File: src/rtl/seq_detect_ctrl.sv
// Word-level controller for the serial pattern detector: accepts a word, shifts it
// MSB-first through a programmable Moore matcher, and reports per-bit detects and a match count.
module seq_detect_ctrl #(
    parameter int unsigned DATA_W  = 16,
    parameter int unsigned MAX_PAT = 8,
    parameter int unsigned CNT_W   = $clog2(DATA_W + 1)
) (
    input  logic               clk,
    input  logic               reset,
    input  logic [MAX_PAT-1:0] cfg_pattern,
    input  logic [3:0]         cfg_len,
    input  logic               cfg_overlap,
    input  logic               in_valid,
    output logic               in_ready,
    input  logic [DATA_W-1:0]  in_data,
    output logic               det,
    output logic               busy,
    output logic               done,
    output logic [CNT_W-1:0]   match_count
);

    localparam int unsigned LEN_W = $clog2(MAX_PAT + 1);

    localparam logic [1:0] IDLE  = 2'd0;
    localparam logic [1:0] SHIFT = 2'd1;
    localparam logic [1:0] DONE  = 2'd2;

    logic [1:0]         state_q,  state_d;
    logic [DATA_W-1:0]  data_q,   data_d;
    logic [MAX_PAT-1:0] pat_q,    pat_d;
    logic [LEN_W-1:0]   len_q,    len_d;
    logic               ovl_q,    ovl_d;
    logic [MAX_PAT-2:0] hist_q,   hist_d;
    logic [LEN_W-1:0]   fill_q,   fill_d;
    logic [CNT_W-1:0]   bitcnt_q, bitcnt_d;
    logic [CNT_W-1:0]   cnt_q,    cnt_d;
    logic               det_q,    det_d;

    logic [LEN_W-1:0]   len_clamped;
    logic [MAX_PAT-1:0] new_hist;
    logic [MAX_PAT-1:0] mask;
    logic               fill_ok;
    logic               match;

    always_comb begin
        if (cfg_len == 4'd0) begin
            len_clamped = LEN_W'(1);
        end else if (32'(cfg_len) > MAX_PAT) begin
            len_clamped = LEN_W'(MAX_PAT);
        end else begin
            len_clamped = LEN_W'(cfg_len);
        end
    end

    // Only the top MAX_PAT-1 history bits are stored; the incoming bit completes the window.
    always_comb begin
        new_hist = {hist_q, data_q[DATA_W-1]};
        mask     = '0;
        for (int unsigned i = 0; i < MAX_PAT; i++) begin
            mask[i] = (i < 32'(len_q));
        end
        fill_ok = (32'(fill_q) + 32'd1) >= 32'(len_q);
        match   = fill_ok && (((new_hist ^ pat_q) & mask) == '0);
    end

    always_comb begin
        state_d  = state_q;
        data_d   = data_q;
        pat_d    = pat_q;
        len_d    = len_q;
        ovl_d    = ovl_q;
        hist_d   = hist_q;
        fill_d   = fill_q;
        bitcnt_d = bitcnt_q;
        cnt_d    = cnt_q;
        det_d    = 1'b0;
        case (state_q)
            IDLE: begin
                if (in_valid) begin
                    data_d   = in_data;
                    pat_d    = cfg_pattern;
                    len_d    = len_clamped;
                    ovl_d    = cfg_overlap;
                    hist_d   = '0;
                    fill_d   = '0;
                    bitcnt_d = '0;
                    cnt_d    = '0;
                    state_d  = SHIFT;
                end
            end
            SHIFT: begin
                data_d   = data_q << 1;
                hist_d   = new_hist[MAX_PAT-2:0];
                det_d    = match;
                bitcnt_d = bitcnt_q + CNT_W'(1);
                if (match) begin
                    cnt_d = cnt_q + CNT_W'(1);
                end
                // Non-overlapping mode forces a full fresh window before the next match.
                if (match && !ovl_q) begin
                    fill_d = '0;
                end else if (fill_ok) begin
                    fill_d = len_q;
                end else begin
                    fill_d = fill_q + LEN_W'(1);
                end
                if (bitcnt_q == CNT_W'(DATA_W - 1)) begin
                    state_d = DONE;
                end
            end
            DONE: begin
                state_d = IDLE;
            end
            default: begin
                state_d = IDLE;
            end
        endcase
    end

    always_ff @(posedge clk) begin
        if (reset) begin
            state_q  <= IDLE;
            data_q   <= '0;
            pat_q    <= '0;
            len_q    <= '0;
            ovl_q    <= 1'b0;
            hist_q   <= '0;
            fill_q   <= '0;
            bitcnt_q <= '0;
            cnt_q    <= '0;
            det_q    <= 1'b0;
        end else begin
            state_q  <= state_d;
            data_q   <= data_d;
            pat_q    <= pat_d;
            len_q    <= len_d;
            ovl_q    <= ovl_d;
            hist_q   <= hist_d;
            fill_q   <= fill_d;
            bitcnt_q <= bitcnt_d;
            cnt_q    <= cnt_d;
            det_q    <= det_d;
        end
    end

    assign in_ready    = (state_q == IDLE);
    assign busy        = (state_q == SHIFT) || (state_q == DONE);
    assign done        = (state_q == DONE);
    assign det         = det_q;
    assign match_count = cnt_q;

endmodule

File: config.mk
export PLATFORM = ihp-sg13g2
export DESIGN_NAME = seq_detect_ctrl
export DESIGN_NICKNAME = d
export VERILOG_FILES = /design/src/rtl/seq_detect_ctrl.sv
export SDC_FILE = /design/constraint.sdc
export NUM_CORES = 1
export LEC_CHECK = 0
export ABC_AREA = 1
export BUFFER_PORTS_ARGS = -buffer_cell sg13g2_buf_2
export CORE_MARGIN = 17
export CORE_UTILIZATION = 55
export DETAILED_ROUTE_END_ITERATION = 10
export MAX_ROUTING_LAYER = Metal4
export PLACE_DENSITY_LB_ADDON = 0.3
export SYNTH_ARGS = -nofsm -noshare
export SYNTH_HDL_FRONTEND = slang
export SYNTH_SLANG_ARGS = --single-unit
File: constraint.sdc
create_clock -name clk -period 1.7 [get_ports clk]
set_input_delay 0.085 -clock clk [delete_from_list [all_inputs] [get_ports clk]]
set_output_delay 0.085 -clock clk [all_outputs]
set_load 0.03 [all_outputs]
Yosys cells after proc, flatten, opt, wreduce, memory -nomap -nowiden
Cells that the tools add are included.
{"block": "word_totals", "regBits": 53, "in_bits": 32, "output_inout_bits": 9, "elab_cells": 63}
{"block": "op_classes", "n_addsub": 4, "n_lt_le_gt_ge": 10, "n_eq_ne": 6, "muxes": 17, "n_bitwise": 3, "reduce_logical": 13}
{"cell": "16-bit one-hot mux with 2 select lines", "count": 1}
{"cell": "4-bit 2-to-1 mux", "count": 5}
{"cell": "5-bit one-hot mux with 2 select lines", "count": 2}
{"cell": "3-bit by 4-bit < comparator with 1-bit output, first input constant", "count": 4}
{"cell": "16-bit 2-to-1 mux", "count": 1}
{"cell": "7-bit one-hot mux with 2 select lines", "count": 1}
{"cell": "5-bit by 1-bit adder with 5-bit output, second input constant", "count": 2}
{"cell": "5-bit 2-to-1 mux", "count": 2}
{"cell": "8-bit AND", "count": 1}
{"cell": "8-bit logical NOT", "count": 1}
{"cell": "1-bit by 4-bit < comparator with 1-bit output, first input constant", "count": 2}
{"cell": "2-bit by 4-bit < comparator with 1-bit output, first input constant", "count": 2}
{"cell": "4-bit one-hot mux with 2 select lines", "count": 1}
{"cell": "8-bit bitwise XOR", "count": 1}
{"cell": "7-bit 2-to-1 mux", "count": 1}
{"cell": "2-bit != test, second input constant", "count": 3}
{"cell": "2-bit AND reduction", "count": 3}
{"cell": "4-bit by 1-bit adder with 5-bit output, second input constant", "count": 1}
{"cell": "5-bit by 4-bit equality test with 1-bit output, second input constant", "count": 1}
{"cell": "5-bit by 4-bit >= comparator with 1-bit output", "count": 1}
{"cell": "4-bit by 1-bit adder with 4-bit output, second input constant", "count": 1}
{"cell": "4-bit > comparator, second input constant", "count": 1}
{"cell": "4-bit logical NOT", "count": 1}
{"cell": "2-bit 2-to-1 mux", "count": 2}
{"cell": "11 further kinds", "count": 12}

Depth between registers and ports, before layout
Gate-level depths: netlist of the first run.
{"block": "logic_depth", "word_depth": 7, "mapped_depth": 12, "depth_no_buf": 12}

Worst setup path after synthesis of the first run
Ideal clock, no wire load.
{"block": "synth_path", "path_kind": "reg2reg", "startpoint": "register fill_q[0]", "endpoint": "register cnt_q[1] (netlist: match_count[1])", "setup_ps": 120, "arrival_time_ps": 1028, "t_required_ps": 1580, "slack_ps": 553, "stages_incl_launch_ff": 10, "path_buffers": 0, "cell_sequence": "dfrbpq_1 nand3_1 nand2b_2 nand3_1 nand3_1 nand2_2 nand2_2 nand2_2 nand3_1 nand2_1"}
{"block": "synth_between", "elab_chain_cells": 5}
{"item": "start: declaration", "line_no": "34", "source": "logic [LEN_W-1:0] fill_q, fill_d;"}
{"item": "start signal: assignment", "line_no": "139", "source": "fill_q <= fill_d;"}
{"item": "4-bit by 1-bit adder with 5-bit output", "line_no": "62", "source": "fill_ok = (32'(fill_q) + 32'd1) >= 32'(len_q);"}
{"item": "5-bit by 4-bit >= comparator with 1-bit output", "line_no": "62"}
{"item": "1-bit logical AND", "line_no": "63", "source": "match = fill_ok && (((new_hist ^ pat_q) & mask) == '0);"}
{"item": "2-bit != test (no source line)"}
{"item": "3-bit AND reduction (no source line)"}
{"item": "end signal: assignment", "line_no": "141", "source": "cnt_q <= cnt_d;"}
{"item": "end: declaration", "line_no": "36", "source": "logic [CNT_W-1:0] cnt_q, cnt_d;"}
Every way passes these cells.
A chain may end at the register's enable or synchronous reset.

Final worst setup path of the first run
{"block": "layout_path", "startpoint": "register state_q[0]", "endpoint": "register data_q[9]"}
{"block": "layout_between", "elab_chain_cells": 3, "word_cells_on_any_way": 6, "cone_classes": "2 x eq/ne; 1 x mux; 3 x reduce/logical"}
{"item": "start: declaration", "line_no": "28", "source": "logic [1:0] state_q, state_d;"}
{"item": "start signal: assignment", "line_no": "133", "source": "state_q <= state_d;"}
{"item": "2-bit by 1-bit equality test with 1-bit output / 2-bit logical NOT (equally long branches)", "line_no": "77", "source": "case (state_q)"}
{"item": "2-bit nonzero test (no source line) / 2-bit != test (equally long branches)"}
{"item": "2-bit AND reduction (no source line)"}
{"item": "end signal: assignment", "line_no": "134", "source": "data_q <= data_d;"}
{"item": "end: declaration", "line_no": "29", "source": "logic [DATA_W-1:0] data_q, data_d;"}
Several ways; a longest one is shown, not always the timed one.

==> summary.txt, run 1 <==
Route
  • DRT antenna net count: 0
  • Final WL: 8740 µm
  • Vias post-DR: 2429
  • DRC: 0
  • Routed wl Metal4: 201 µm
  • Per-cell routed wire length: 19.2 µm
  • Routed wl Metal3: 3740 µm
  • DR iter-0 viols: 145
  • Pre-antenna DRT Iters: 4
  • Metal2 Wirelength: 4800 µm
  • Routed vias/inst: 5.34

Critical path
  • Setup CP Type: flop to flop
  • CP Capture Type: flop
  • Req. time, crit path: 1.79 ns
  • Worst path most repeated cell: o21ai_1
  • Crit path DAT: 1.60 ns
  • CP bufs+invs: 3
  • Critical-path cell list: o21ai_1 -> inv_2 -> nor2_2 -> inv_1 -> buf_1 -> o21ai_1
  • Crit path max-delay family: buffers and inverters
  • CP peak stage delay: 0.32 ns
  • Worst-path fanout max: 7
  • Nature of the critical path startpoint: flop
  • Slowest-stage cell, CP: o21ai_1

Floorplanning
  • Initial Utilization: 0.579
  • Total die area: 16700 µm²
  • Floorplan core area: 8580 µm²
  • I/O pin total: 41
  • Die X: 129 µm
  • Die Height: 129 µm
  • Tap Cells: 0
  • Row cnt: 24

Timing
  • Setup tns final: 0 ns
  • Unrepaired setup endpoints after global routing: no
  • Worst slew pin tran: 0.343 ns
  • Slew HR: 0.863
  • Pins over their fanout limit: 0
  • Setup violators final: 0
  • Worst Skew: 0.00343 ns
  • F_max: 0.663 GHz
  • Final Max Slew Viols: 0
  • Minimum clock period: 1.51 ns
  • PnR worst setup slack: 0.191 ns
  • Hold Violations, Final: 0
  • Crit share post-route: 0.888

Yosys
  • Syn_area_per_cell: 14.4 µm²
  • Synthesized cell area: 4970 µm²
  • Sequential-to-total area share from yosys stat: 0.523
  • Top cells by area, synth: dfrbpq_1, nand2_1, o21ai_1
  • Syn. warnings: 1
  • Synth unique cells: 22
  • Cell taking the most area after synthesis: dfrbpq_1
  • Mapped Cells: 346
  • Top-area cell type share of the netlist area: 0.523
  • Synthesized flop and latch total: 53

CTS
  • H-tree depth: 3
  • PostCTS Resize Cnt: 0
  • Clk slew on worst S/H paths: 0.05 ns
  • Worst skew pair latency: 0.23 ns
  • Bufs on Longest Clock Path: 2
  • Postcts setup bufs: 0
  • Post-CTS Hold Fix Bufs: 0
  • Sink count of the clock tree: 53
  • Inserted Clock Buffers: 9
  • Clock Tree Root: buf_4
  • CTS tree: done

Placement
  • PortBufs: 40
  • Area after DPL: 5740 µm²
  • RD Place Congestion: 0.653
  • DP HPWL: 7230 µm
  • Place WS: 0.214 ns

Worst hold path
  • Worst min path class: primary input to flop

Power and ir drop
  • Power, Total: 2450 µW
  • Cell area power density: 417 nW/µm²
  • VDD IR-drop max: 0.00362 V
  • P_leak: 0.190 µW

Cells and area
  • Layout Cell Area excl Fill: 5890 µm²
  • Antenna diodes: 0
  • Layout Area Growth over Synthesis: 18.5%
  • Share of cells above drive strength 1: 0.132
  • Most frequent cells in the layout: nand2_1, dfrbpq_1, tiehi
  • Commonest non-fill, non-tap cell in the layout: nand2_1
  • Final #Nets: 486

GRT
  • Largest net degree at the start of global routing: 9
  • First-pass GRT wire length: 14000 µm
  • Antenna violations before repair: 0
  • All-Layer GR Usage: 0.104
  • Vias in the first global route: 2475
  • Congestion Overflow GR: 0

Job
  • Max cap viols: 0

Status
  • Outcome: completed
==> worst reg2reg max path, stage delays in order (launching register included) <==
cell      delay [ns]
dfrbpq_1        0.25
o21ai_1         0.32
inv_2           0.19
nor2_2          0.19
inv_1           0.13
buf_1           0.15
o21ai_1         0.13
==> final timing paths <==
check | cells after the start | start | to | slack [ns]
min reg2reg | 2 | bitcnt_q[1]$_SDFFE_PP0P_ | bitcnt_q[1]$_SDFFE_PP0P_ | 0.29
max reg2reg | 6 | state_q[0]$_SDFFE_PP0P_ | data_q[9]$_SDFFE_PP0P_ | 0.19
max | 6 | state_q[0]$_SDFFE_PP0P_ | data_q[9]$_SDFFE_PP0P_ | 0.19
min | 2 | reset | len_q[1]$_SDFFE_PP0P_ | 0.02
==> registers in the layout, summed over array words and instances (netlist names) <==
name,flops
data_q,16
pat_q,8
len_q,4
det,1
state_q,2
bitcnt_q,5
hist_q,7
ovl_q,1
match_count,5
fill_q,4
==> where the power goes <==
part	total [µW]	switching (µW)	internal (µW)
Clock	452	251	200
Combinational	226	148	77.7
Sequential	1780	24.4	1750
==> Yosys cell counts <==
library cell and n:
buf_2 2, a21o_1 1, inv_2 2, xnor2_1 6, buf_1 9, nand2b_2 1
nor2_1 30, nor3_1 4, nand4_1 4, nor2b_1 1, nand2_1 69, tiehi 1
inv_1 47, nand3_1 14, dfrbpq_1 53, a22oi_1 6, a21oi_1 32, nand2b_1 5
xor2_1 2, nand2_2 4, o21ai_1 49, nor2_2 4
==> logic make-up (layout without fill, tap and decap cells) <==
kind of cell,Yosys count,after routing,synth area share
xor+xnor,8,8,0.0234
other cells,1,53,0.00146
compound gates,88,88,0.164
flops,53,53,0.523
simple gates,136,136,0.218
buf+inv,60,117,0.0712
==> per-layer routing <==
metal | vias to the layer above | part of all wire | global-route usage
Metal3 | 45 | 0.43 | 0.117
Metal4 | 0 | 0.023 | 0.000287
Metal2 | 1057 | 0.55 | 0.190
Metal5 | - | 0 | -
Metal1 | 1327 | - | -
==> per-stage QoR <==
stage                     instances   util  hold WS [ns]
after global placement          443  0.669         0.251
after floorplan                 398      -         0.208
after global routing            455  0.686       0.00595
final                           455  0.686        0.0173
after detailed placement        443  0.669         0.250
after CTS                       455  0.686       0.00667
==> final cells by class <==
type / count / area, µm²
tie cells: 53 / 385
repair buffers: 56 / 479
inverters: 49 / 270
clock inverters: 3 / 16.3
multi-input cells: 232 / 2010
fillers: 446 / 2690
flip-flops and latches: 53 / 2600
clock buffers: 9 / 131
Power figures use the tool's default switching activity.
==> run 2: changes to the inputs <==
--- a/config.mk
+++ b/config.mk
@@ -7,7 +7,7 @@
 export LEC_CHECK = 0
 export ABC_AREA = 1
 export BUFFER_PORTS_ARGS = -buffer_cell sg13g2_buf_2
-export CORE_MARGIN = 17
+export CORE_MARGIN = 20
 export CORE_UTILIZATION = 55
 export DETAILED_ROUTE_END_ITERATION = 10
 export MAX_ROUTING_LAYER = Metal4
==> run 2 against run 1 <==
  * Clock skew rose by 0.0013 ns
  * Total power is 0.16% higher
  * Sequential cell count unchanged
  * Hold slack improved by 0.032 ns
  * Largest cell class unchanged
  * Largest power group unchanged
==> summary.txt, run 2 (synthesis results as in run 1) <==
Floorplanning
  • Initial Utilization: 0.579 (unchanged)
  • Die Height: 135 µm (+4.6%)
  • Floorplan core area: 8580 µm² (unchanged)
  • Tap Cells: 0 (unchanged)
  • Row cnt: 24 (unchanged)
  • Total die area: 18200 µm² (+9.5%)
  • Die X: 135 µm (+4.6%)
  • I/O pin total: 41 (unchanged)

Cells and area
  • Share of cells above drive strength 1: 0.132 (+0.000290)
  • Commonest non-fill, non-tap cell in the layout: nand2_1
  • Max reg flops: 16 (unchanged)
  • Antenna diodes: 0 (unchanged)
  • Register name with the most flops: data_q
  • Layout Area Growth over Synthesis: 18.4%
  • Post-layout util: 0.685 (-0.000846)
  • Top Registers: data_q: 16 flops, pat_q: 8 flops, hist_q: 7 flops
  • Final #Nets: 485 (-0.21%)
  • Most frequent cells in the layout: nand2_1, dfrbpq_1, tiehi

Worst hold path
  • Worst min path class: primary input to flop

Status
  • Outcome: completed

Job
  • Max cap viols: 0 (unchanged)

Power and ir drop
  • Int Power: 2030 µW (about the same)
  • Register share of total power: 0.722 (-0.002)
  • Clk pwr share: 0.187 (+0.003)
  • Net Switching: 428 µW (+1.1%)
  • Combinational power share: 0.091 (about the same)
  • Cell area power density: 418 nW/µm² (+0.28%)
  • Sw frac: 0.174 (+0.00157)
  • VDD IR-drop max: 0.00359 V (-0.87%)
  • P_leak: 0.187 µW (-1.7%)

Route
  • Metal2 Wirelength: 4660 µm (-2.9%)
  • Pre-antenna DRT Iters: 4 (unchanged)
  • DR iter-0 viols: 100 (-31%)
  • Routed wl Metal3: 3800 µm (+1.4%)
  • Per-cell routed wire length: 19.3 µm (+0.32%)
  • Routed vias/inst: 5.33 (-0.15%)
  • Routed wl Metal4: 297 µm (+48%)
  • Final WL: 8750 µm (+0.10%)
  • DRT antenna net count: 0 (unchanged)
  • Vias post-DR: 2420 (-0.37%)
  • DRC: 0 (unchanged)

Critical path
  • Flop2flop setup slack: 0.26 ns (+0.07 ns)
  • Nature of the critical path startpoint: flop
  • Setup CP Type: flop to flop
  • CP Capture Type: flop
  • Crit path DAT: 1.54 ns (-0.06 ns)
  • Req. time, crit path: 1.80 ns (about the same)
  • Worst-path fanout max: 8 (+1)

Timing
  • Setup tns final: 0 ns (unchanged)
  • Pins over their fanout limit: 0 (unchanged)
  • Final Max Slew Viols: 0 (unchanged)
  • Hold_ws: 0.0489 ns (+0.0316 ns)
  • Setup violators final: 0 (unchanged)
  • PnR worst setup slack: 0.258 ns (+0.0671 ns)
  • Crit share post-route: 0.848 (-0.0395)
  • Unrepaired setup endpoints after global routing: no
  • Worst Skew: 0.00476 ns (+0.00133 ns)
  • F_max: 0.694 GHz (+4.7%)
  • Minimum clock period: 1.44 ns (-0.0671 ns)
  • Hold Violations, Final: 0 (unchanged)
  • Slew HR: 0.885 (+0.0222)
  • Worst slew pin tran: 0.288 ns (-0.0558 ns)

Placement
  • DP HPWL: 7160 µm (-0.87%)
  • Place WS: 0.277 ns (+0.0628 ns)
  • PortBufs: 40 (unchanged)
  • RD Place Congestion: 0.613 (-6.1%)

CTS
  • Post-CTS Hold Fix Bufs: 0 (unchanged)
  • Postcts setup bufs: 0 (unchanged)
  • PostCTS Resize Cnt: 0 (unchanged)
  • Clk slew on worst S/H paths: 0.05 ns (about the same)
  • CTS tree: done
  • H-tree depth: 3 (unchanged)
  • Clock Tree Root: buf_4
  • Sink count of the clock tree: 53 (unchanged)
  • Inserted Clock Buffers: 9 (unchanged)
  • Bufs on Longest Clock Path: 2 (unchanged)
  • Worst skew pair latency: 0.23 ns (about the same)

GRT
  • First-pass GRT wire length: 14100 µm (+0.41%)
  • GR peak layer: Metal2
  • Vias in the first global route: 2433 (-1.7%)
  • All-Layer GR Usage: 0.0959 (-0.00782)
  • Largest net degree at the start of global routing: 9 (unchanged)
  • GRT Metal3 Usage: 0.103 (-0.0132)
  • Metal2 usage: 0.182 (-0.00838)
  • Congestion Overflow GR: 0 (unchanged)
  • GRT Metal4 Usage: 0 (-0.000287)
  • Antenna violations before repair: 0 (unchanged)
==> run 2: cell count changes in the layout (fill, tap and decap cells not counted) <==
cell,previous run,this run
buf_1,16,15
==> run 2: metrics by stage <==
step / cell area (µm²) / std cells / total power (µW)
floorplan: 5350 / 398 / 1940
global placement: 5730 / 442 / 2010
detailed placement: 5730 / 442 / 2020
CTS: 5880 / 454 / 2470
global route: 5880 / 454 / 2540
finish: 5880 / 454 / 2460
==> run 2: worst max-delay path, stage by stage, from the launching register on <==
cell,delay (ns)
dfrbpq_1,0.24
o21ai_1,0.28
inv_2,0.15
nor2_2,0.18
inv_1,0.17
buf_1,0.18
o21ai_1,0.11
==> run 2: area by class of cell <==
| type | count | area [µm²] |
|---|---|---|
| fill | 470 | 2700 |
| timing repair buffer | 55 | 472 |
| clock buffer | 9 | 131 |
| tie | 53 | 385 |
| inverter | 49 | 270 |
| multi-input combinational | 232 | 2010 |
| sequential | 53 | 2600 |
| clock inverter | 3 | 16.3 |
==> run 2: worst paths after layout <==
path / from / end / cells after the start
max: state_q[0]$_SDFFE_PP0P_ / hist_q[4]$_SDFFE_PP0P_ / 6
min: cfg_len[2] / len_q[2]$_SDFFE_PP0P_ / 3
max reg2reg: state_q[0]$_SDFFE_PP0P_ / hist_q[4]$_SDFFE_PP0P_ / 6
min reg2reg: bitcnt_q[1]$_SDFFE_PP0P_ / bitcnt_q[1]$_SDFFE_PP0P_ / 2
==> run 2: metal layers <==
metal / share of wire / up-vias
Metal1: - / 1319
Metal2: 0.53 / 1045
Metal3: 0.43 / 56
Metal4: 0.034 / 0
Metal5: 0 / -
==> run 2: power by group through the flow <==
stage | clock [µW] | sequential, µW | combinational [µW]
after floorplan | 0 | 1790 | 148
after global placement | 0 | 1800 | 215
after detailed placement | 0 | 1800 | 220
after CTS | 472 | 1770 | 222
after global routing | 513 | 1780 | 252
final | 459 | 1770 | 223
==> run 3: changes to the inputs <==
--- a/config.mk
+++ b/config.mk
@@ -5,7 +5,7 @@
 export SDC_FILE = /design/constraint.sdc
 export NUM_CORES = 1
 export LEC_CHECK = 0
-export ABC_AREA = 1
+export ABC_AREA = 0
 export BUFFER_PORTS_ARGS = -buffer_cell sg13g2_buf_2
 export CORE_MARGIN = 20
 export CORE_UTILIZATION = 55
==> constraint.sdc (replaced) <==
create_clock -name clk -period 1.5 [get_ports clk]
set_input_delay 0.075 -clock clk [delete_from_list [all_inputs] [get_ports clk]]
set_output_delay 0.075 -clock clk [all_outputs]
set_load 0.03 [all_outputs]
==> run 3 against run 2 <==
  * Clock power rose by 16%
  * Clock-buffer cell count did not move
  * Sequential power rose by 14%
  * Routed wire length rose by 12%
  * Combinational power rose by 41%
  * Via count rose by 8.7%
  * Cell count rose by 2.4%
  * Largest cell class unchanged
  * Largest power group unchanged
  * Highest routed layer unchanged
==> summary.txt, run 3 <==
Route
  • Routed vias/inst: 5.66 (+6.1%)
  • DR iter-0 viols: 224 (+120%)
  • Routed wl Metal4: 402 µm (+35%)
  • DRC: 0 (unchanged)
  • Vias post-DR: 2631 (+8.7%)
  • Pre-antenna DRT Iters: 4 (unchanged)
  • Final WL: 9830 µm (+12%)
  • Metal2 Wirelength: 5330 µm (+14%)
  • Routed wl Metal3: 4100 µm (+8.0%)
  • Per-cell routed wire length: 21.1 µm (+9.7%)
  • DRT antenna net count: 0 (unchanged)

Cells and area
  • Layout Cells excl Fill: 465 (+2.4%)
  • Antenna diodes: 0 (unchanged)
  • Commonest non-fill, non-tap cell in the layout: nor2_1
  • Share of cells above drive strength 1: 0.131 (-0.000976)
  • Layout Area Growth over Synthesis: 20.0%
  • Final #Nets: 496 (+2.3%)
  • Register name with the most flops: data_q
  • Fillers: 469 (-0.21%)
  • Top Registers: data_q: 16 flops, pat_q: 8 flops, hist_q: 7 flops
  • Most frequent cells in the layout: nor2_1, tiehi, dfrbpq_1
  • Max reg flops: 16 (unchanged)
  • Post-layout util: 0.690 (+0.00407)

Yosys
  • Synth cell count leaders: nor2_1, dfrbpq_1, nand2_1, a21oi_1, nor3_1
  • Syn_area_per_cell: 15.6 µm² (+8.5%)
  • Most used DFF post-synth: dfrbpq_1
  • Mapped Cells: 343 (-0.87%)
  • Top-area cell type share of the netlist area: 0.486 (-0.0367)
  • Syn. warnings: 1 (unchanged)
  • Cell taking the most area after synthesis: dfrbpq_1
  • Post-synthesis simple-gate area fraction: 0.231 (+0.0136)
  • Synthesized cell area: 5340 µm² (+7.6%)
  • Largest family of logic cells by synthesized area: simple AND/OR/NAND/NOR gates
  • Mux cell area share after synthesis: 0.0649 (+0.0649)
  • Synth unique cells: 31 (+41%)
  • Sequential-to-total area share from yosys stat: 0.486 (-0.0367)
  • Top cells by area, synth: dfrbpq_1, nor2_1, mux2_1
  • Synthesized flop and latch total: 53 (unchanged)
  • Complex-gate fraction of the synthesized area: 0.130 (-0.0333)
  • Top-count cell post-synth: nor2_1
  • Xor/xnor cell area share of the yosys netlist: 0.0353 (+0.0119)

Timing
  • Minimum clock period: 1.44 ns (-0.000941 ns)
  • Pins over their fanout limit: 0 (unchanged)
  • Setup violators final: 0 (unchanged)
  • Crit share post-route: 0.961 (+0.112)
  • Slew HR: 0.855 (-0.0306)
  • Worst slew pin tran: 0.364 ns (+0.0768 ns)
  • Hold Violations, Final: 0 (unchanged)
  • Worst Skew: 0.00944 ns (+0.00468 ns)
  • Final Max Slew Viols: 0 (unchanged)
  • F_max: 0.694 GHz (about the same)

Floorplanning
  • Die Height: 139 µm (+2.6%)
  • Total die area: 19200 µm² (+5.3%)
  • Tap Cells: 0 (unchanged)
  • I/O pin total: 41 (unchanged)
  • Row cnt: 25 (+4.2%)
  • Initial Utilization: 0.575 (-0.00447)
  • Die X: 139 µm (+2.6%)
  • Floorplan core area: 9300 µm² (+8.4%)

Power and ir drop
  • Cell area power density: 447 nW/µm² (+6.9%)
  • VDD IR-drop max: 0.00395 V (+10%)
  • P_leak: 0.208 µW (+12%)
  • Power, Total: 2860 µW (+17%)

Status
  • Outcome: completed

Critical path
  • Nature of the critical path startpoint: flop
  • Worst path most repeated cell: a221oi_1
  • Slowest-stage cell, CP: dfrbpq_2
  • Flop2flop setup slack: 0.06 ns (-0.20 ns)
  • Req. time, crit path: 1.62 ns (-0.18 ns)
  • Setup CP Type: flop to flop
  • Crit path DAT: 1.56 ns (+0.02 ns)
  • CP Capture Type: flop
  • CP peak stage delay: 0.22 ns (-0.06 ns)
  • Worst r2r src: len_q[3]$_SDFFE_PP0P_
  • CP bufs+invs: 2 (-1)
  • FF-to-FF End: match_count[0]$_SDFFE_PP0P_
  • Worst-path fanout max: 6 (-2)
  • FF-to-FF path depth: 8 (+2)
  • Crit path max-delay family: simple AND/OR/NAND/NOR gates
  • Critical-path cell list: nor2_1 -> nand3_1 -> a221oi_1 -> buf_1 -> and4_1 -> a221oi_1 -> buf_2 -> mux2_2

Worst hold path
  • End point of the worst hold path: pat_q[4]$_SDFFE_PP0P_
  • Worst min path class: primary input to flop
  • Worst Min Path Start: cfg_pattern[4]
  • Cells on Worst Hold Path: 3 (unchanged)

Placement
  • PortBufs: 40 (unchanged)
  • RD Place Congestion: 0.602 (-1.8%)
  • DP HPWL: 7770 µm (+8.5%)
  • Placed Cells incl. Taps: 444 (+0.45%)

GRT
  • All-Layer GR Usage: 0.0974 (+0.00147)
  • First-pass GRT wire length: 15500 µm (+9.9%)
  • Antenna violations before repair: 0 (unchanged)
  • Vias in the first global route: 2582 (+6.1%)
  • Largest net degree at the start of global routing: 9 (unchanged)
  • Congestion Overflow GR: 0 (unchanged)

CTS
  • Bufs on Longest Clock Path: 2 (unchanged)
  • H-tree depth: 3 (unchanged)
  • Clk slew on worst S/H paths: 0.06 ns (about the same)
  • Clock Tree Root: buf_4
  • Inserted Clock Buffers: 9 (unchanged)
  • CTS tree: done
  • Worst skew pair latency: 0.24 ns (about the same)
  • Sink count of the clock tree: 53 (unchanged)

Job
  • Max cap viols: 0 (unchanged)
-- run 3: cell count changes after synthesis, moves of 5 or more --
cell     delta
nor2_1     +24
inv_1      -28
xor2_1      +5
a22oi_1     +9
nand3_1     -5
buf_1       +6
a21o_1      +6
o21ai_1    -31
nand2_1    -36
nor3_1     +19
mux2_1     +18
a21oi_1     -9
-- run 3: logic make-up (layout without fill, tap and decap cells) --
logic type      Yosys count  after routing
compound gates           68             68
xor+xnor                 13             13
buf+inv                  40            110
flops                    53             53
mux                      19             19
other cells               1             53
simple gates            149            149
-- run 3: worst min-delay path, stage by stage --
cell	delay [ns]
buf_2	0.06
nand2_1	0.03
a21oi_1	0.05
-- run 3: worst max path at each step --
stage	from	end	slack, ns	cells after the start
after floorplan	hist_q[3]$_SDFFE_PP0P_	match_count[0]$_SDFFE_PP0P_	0.24	6
after global placement	len_q[3]$_SDFFE_PP0P_	match_count[0]$_SDFFE_PP0P_	0.10	7
after detailed placement	len_q[3]$_SDFFE_PP0P_	fill_q[1]$_SDFFE_PP0P_	0.02	7
after CTS	len_q[3]$_SDFFE_PP0P_	fill_q[1]$_SDFFE_PP0P_	0.004	7
after global routing	pat_q[1]$_SDFFE_PP0P_	match_count[0]$_SDFFE_PP0P_	-0.002	8
final	len_q[3]$_SDFFE_PP0P_	match_count[0]$_SDFFE_PP0P_	0.06	8
-- run 3: area by class of cell --
| class | instances | area [µm²] | share of cell area |
|---|---|---|---|
| Multi-Input combinational cell | 249 | 2470 | 0.385 |
| Tie cell | 53 | 385 | 0.0600 |
| Clock inverter | 3 | 16.3 | 0.00255 |
| Sequential cell | 53 | 2600 | 0.405 |
| Inverter | 19 | 103 | 0.0161 |
| Timing Repair Buffer | 79 | 709 | 0.111 |
| Clock buffer | 9 | 131 | 0.0204 |
-- run 3: per-layer routing --
metal / track usage / part of all wire / up-vias
Metal5: - / 0 / -
Metal1: - / - / 1405
Metal2: 0.184 / 0.54 / 1150
Metal4: 0 / 0.041 / 0
Metal3: 0.106 / 0.42 / 76
-- run 3: through the flow --
stage / worst slack, ns / cell area (µm²) / hold slack, ns / TNS (ns)
final: 0.0591 / 6410 / 0.0137 / 0
after global routing: -0.00179 / 6410 / 0.00241 / -0.00179
after CTS: 0.00434 / 6320 / 0.00397 / 0
after detailed placement: 0.0220 / 6150 / 0.250 / 0
after global placement: 0.103 / 6150 / 0.245 / 0
after floorplan: 0.241 / 5720 / 0.181 / 0
-- run 3: power breakdown --
| group | total (µW) | switching [µW] | internal (µW) |
|---|---|---|---|
| registers | 2020 | 31.8 | 1990 |
| clock network | 531 | 304 | 228 |
| logic | 315 | 175 | 139 |
| total | 2860 | 511 | 2350 |
-- run 3: what timing repair did --
item / CTS / global route
endpoints found under the hold margin: 1 / 3
setup buffers: 1 / 4
hold buffers: 1 / 3
endpoints found under the setup margin: 1 / 9
gates cloned: 0 / 0
gates resized for setup: 0 / 6
pin swaps: 1 / 5
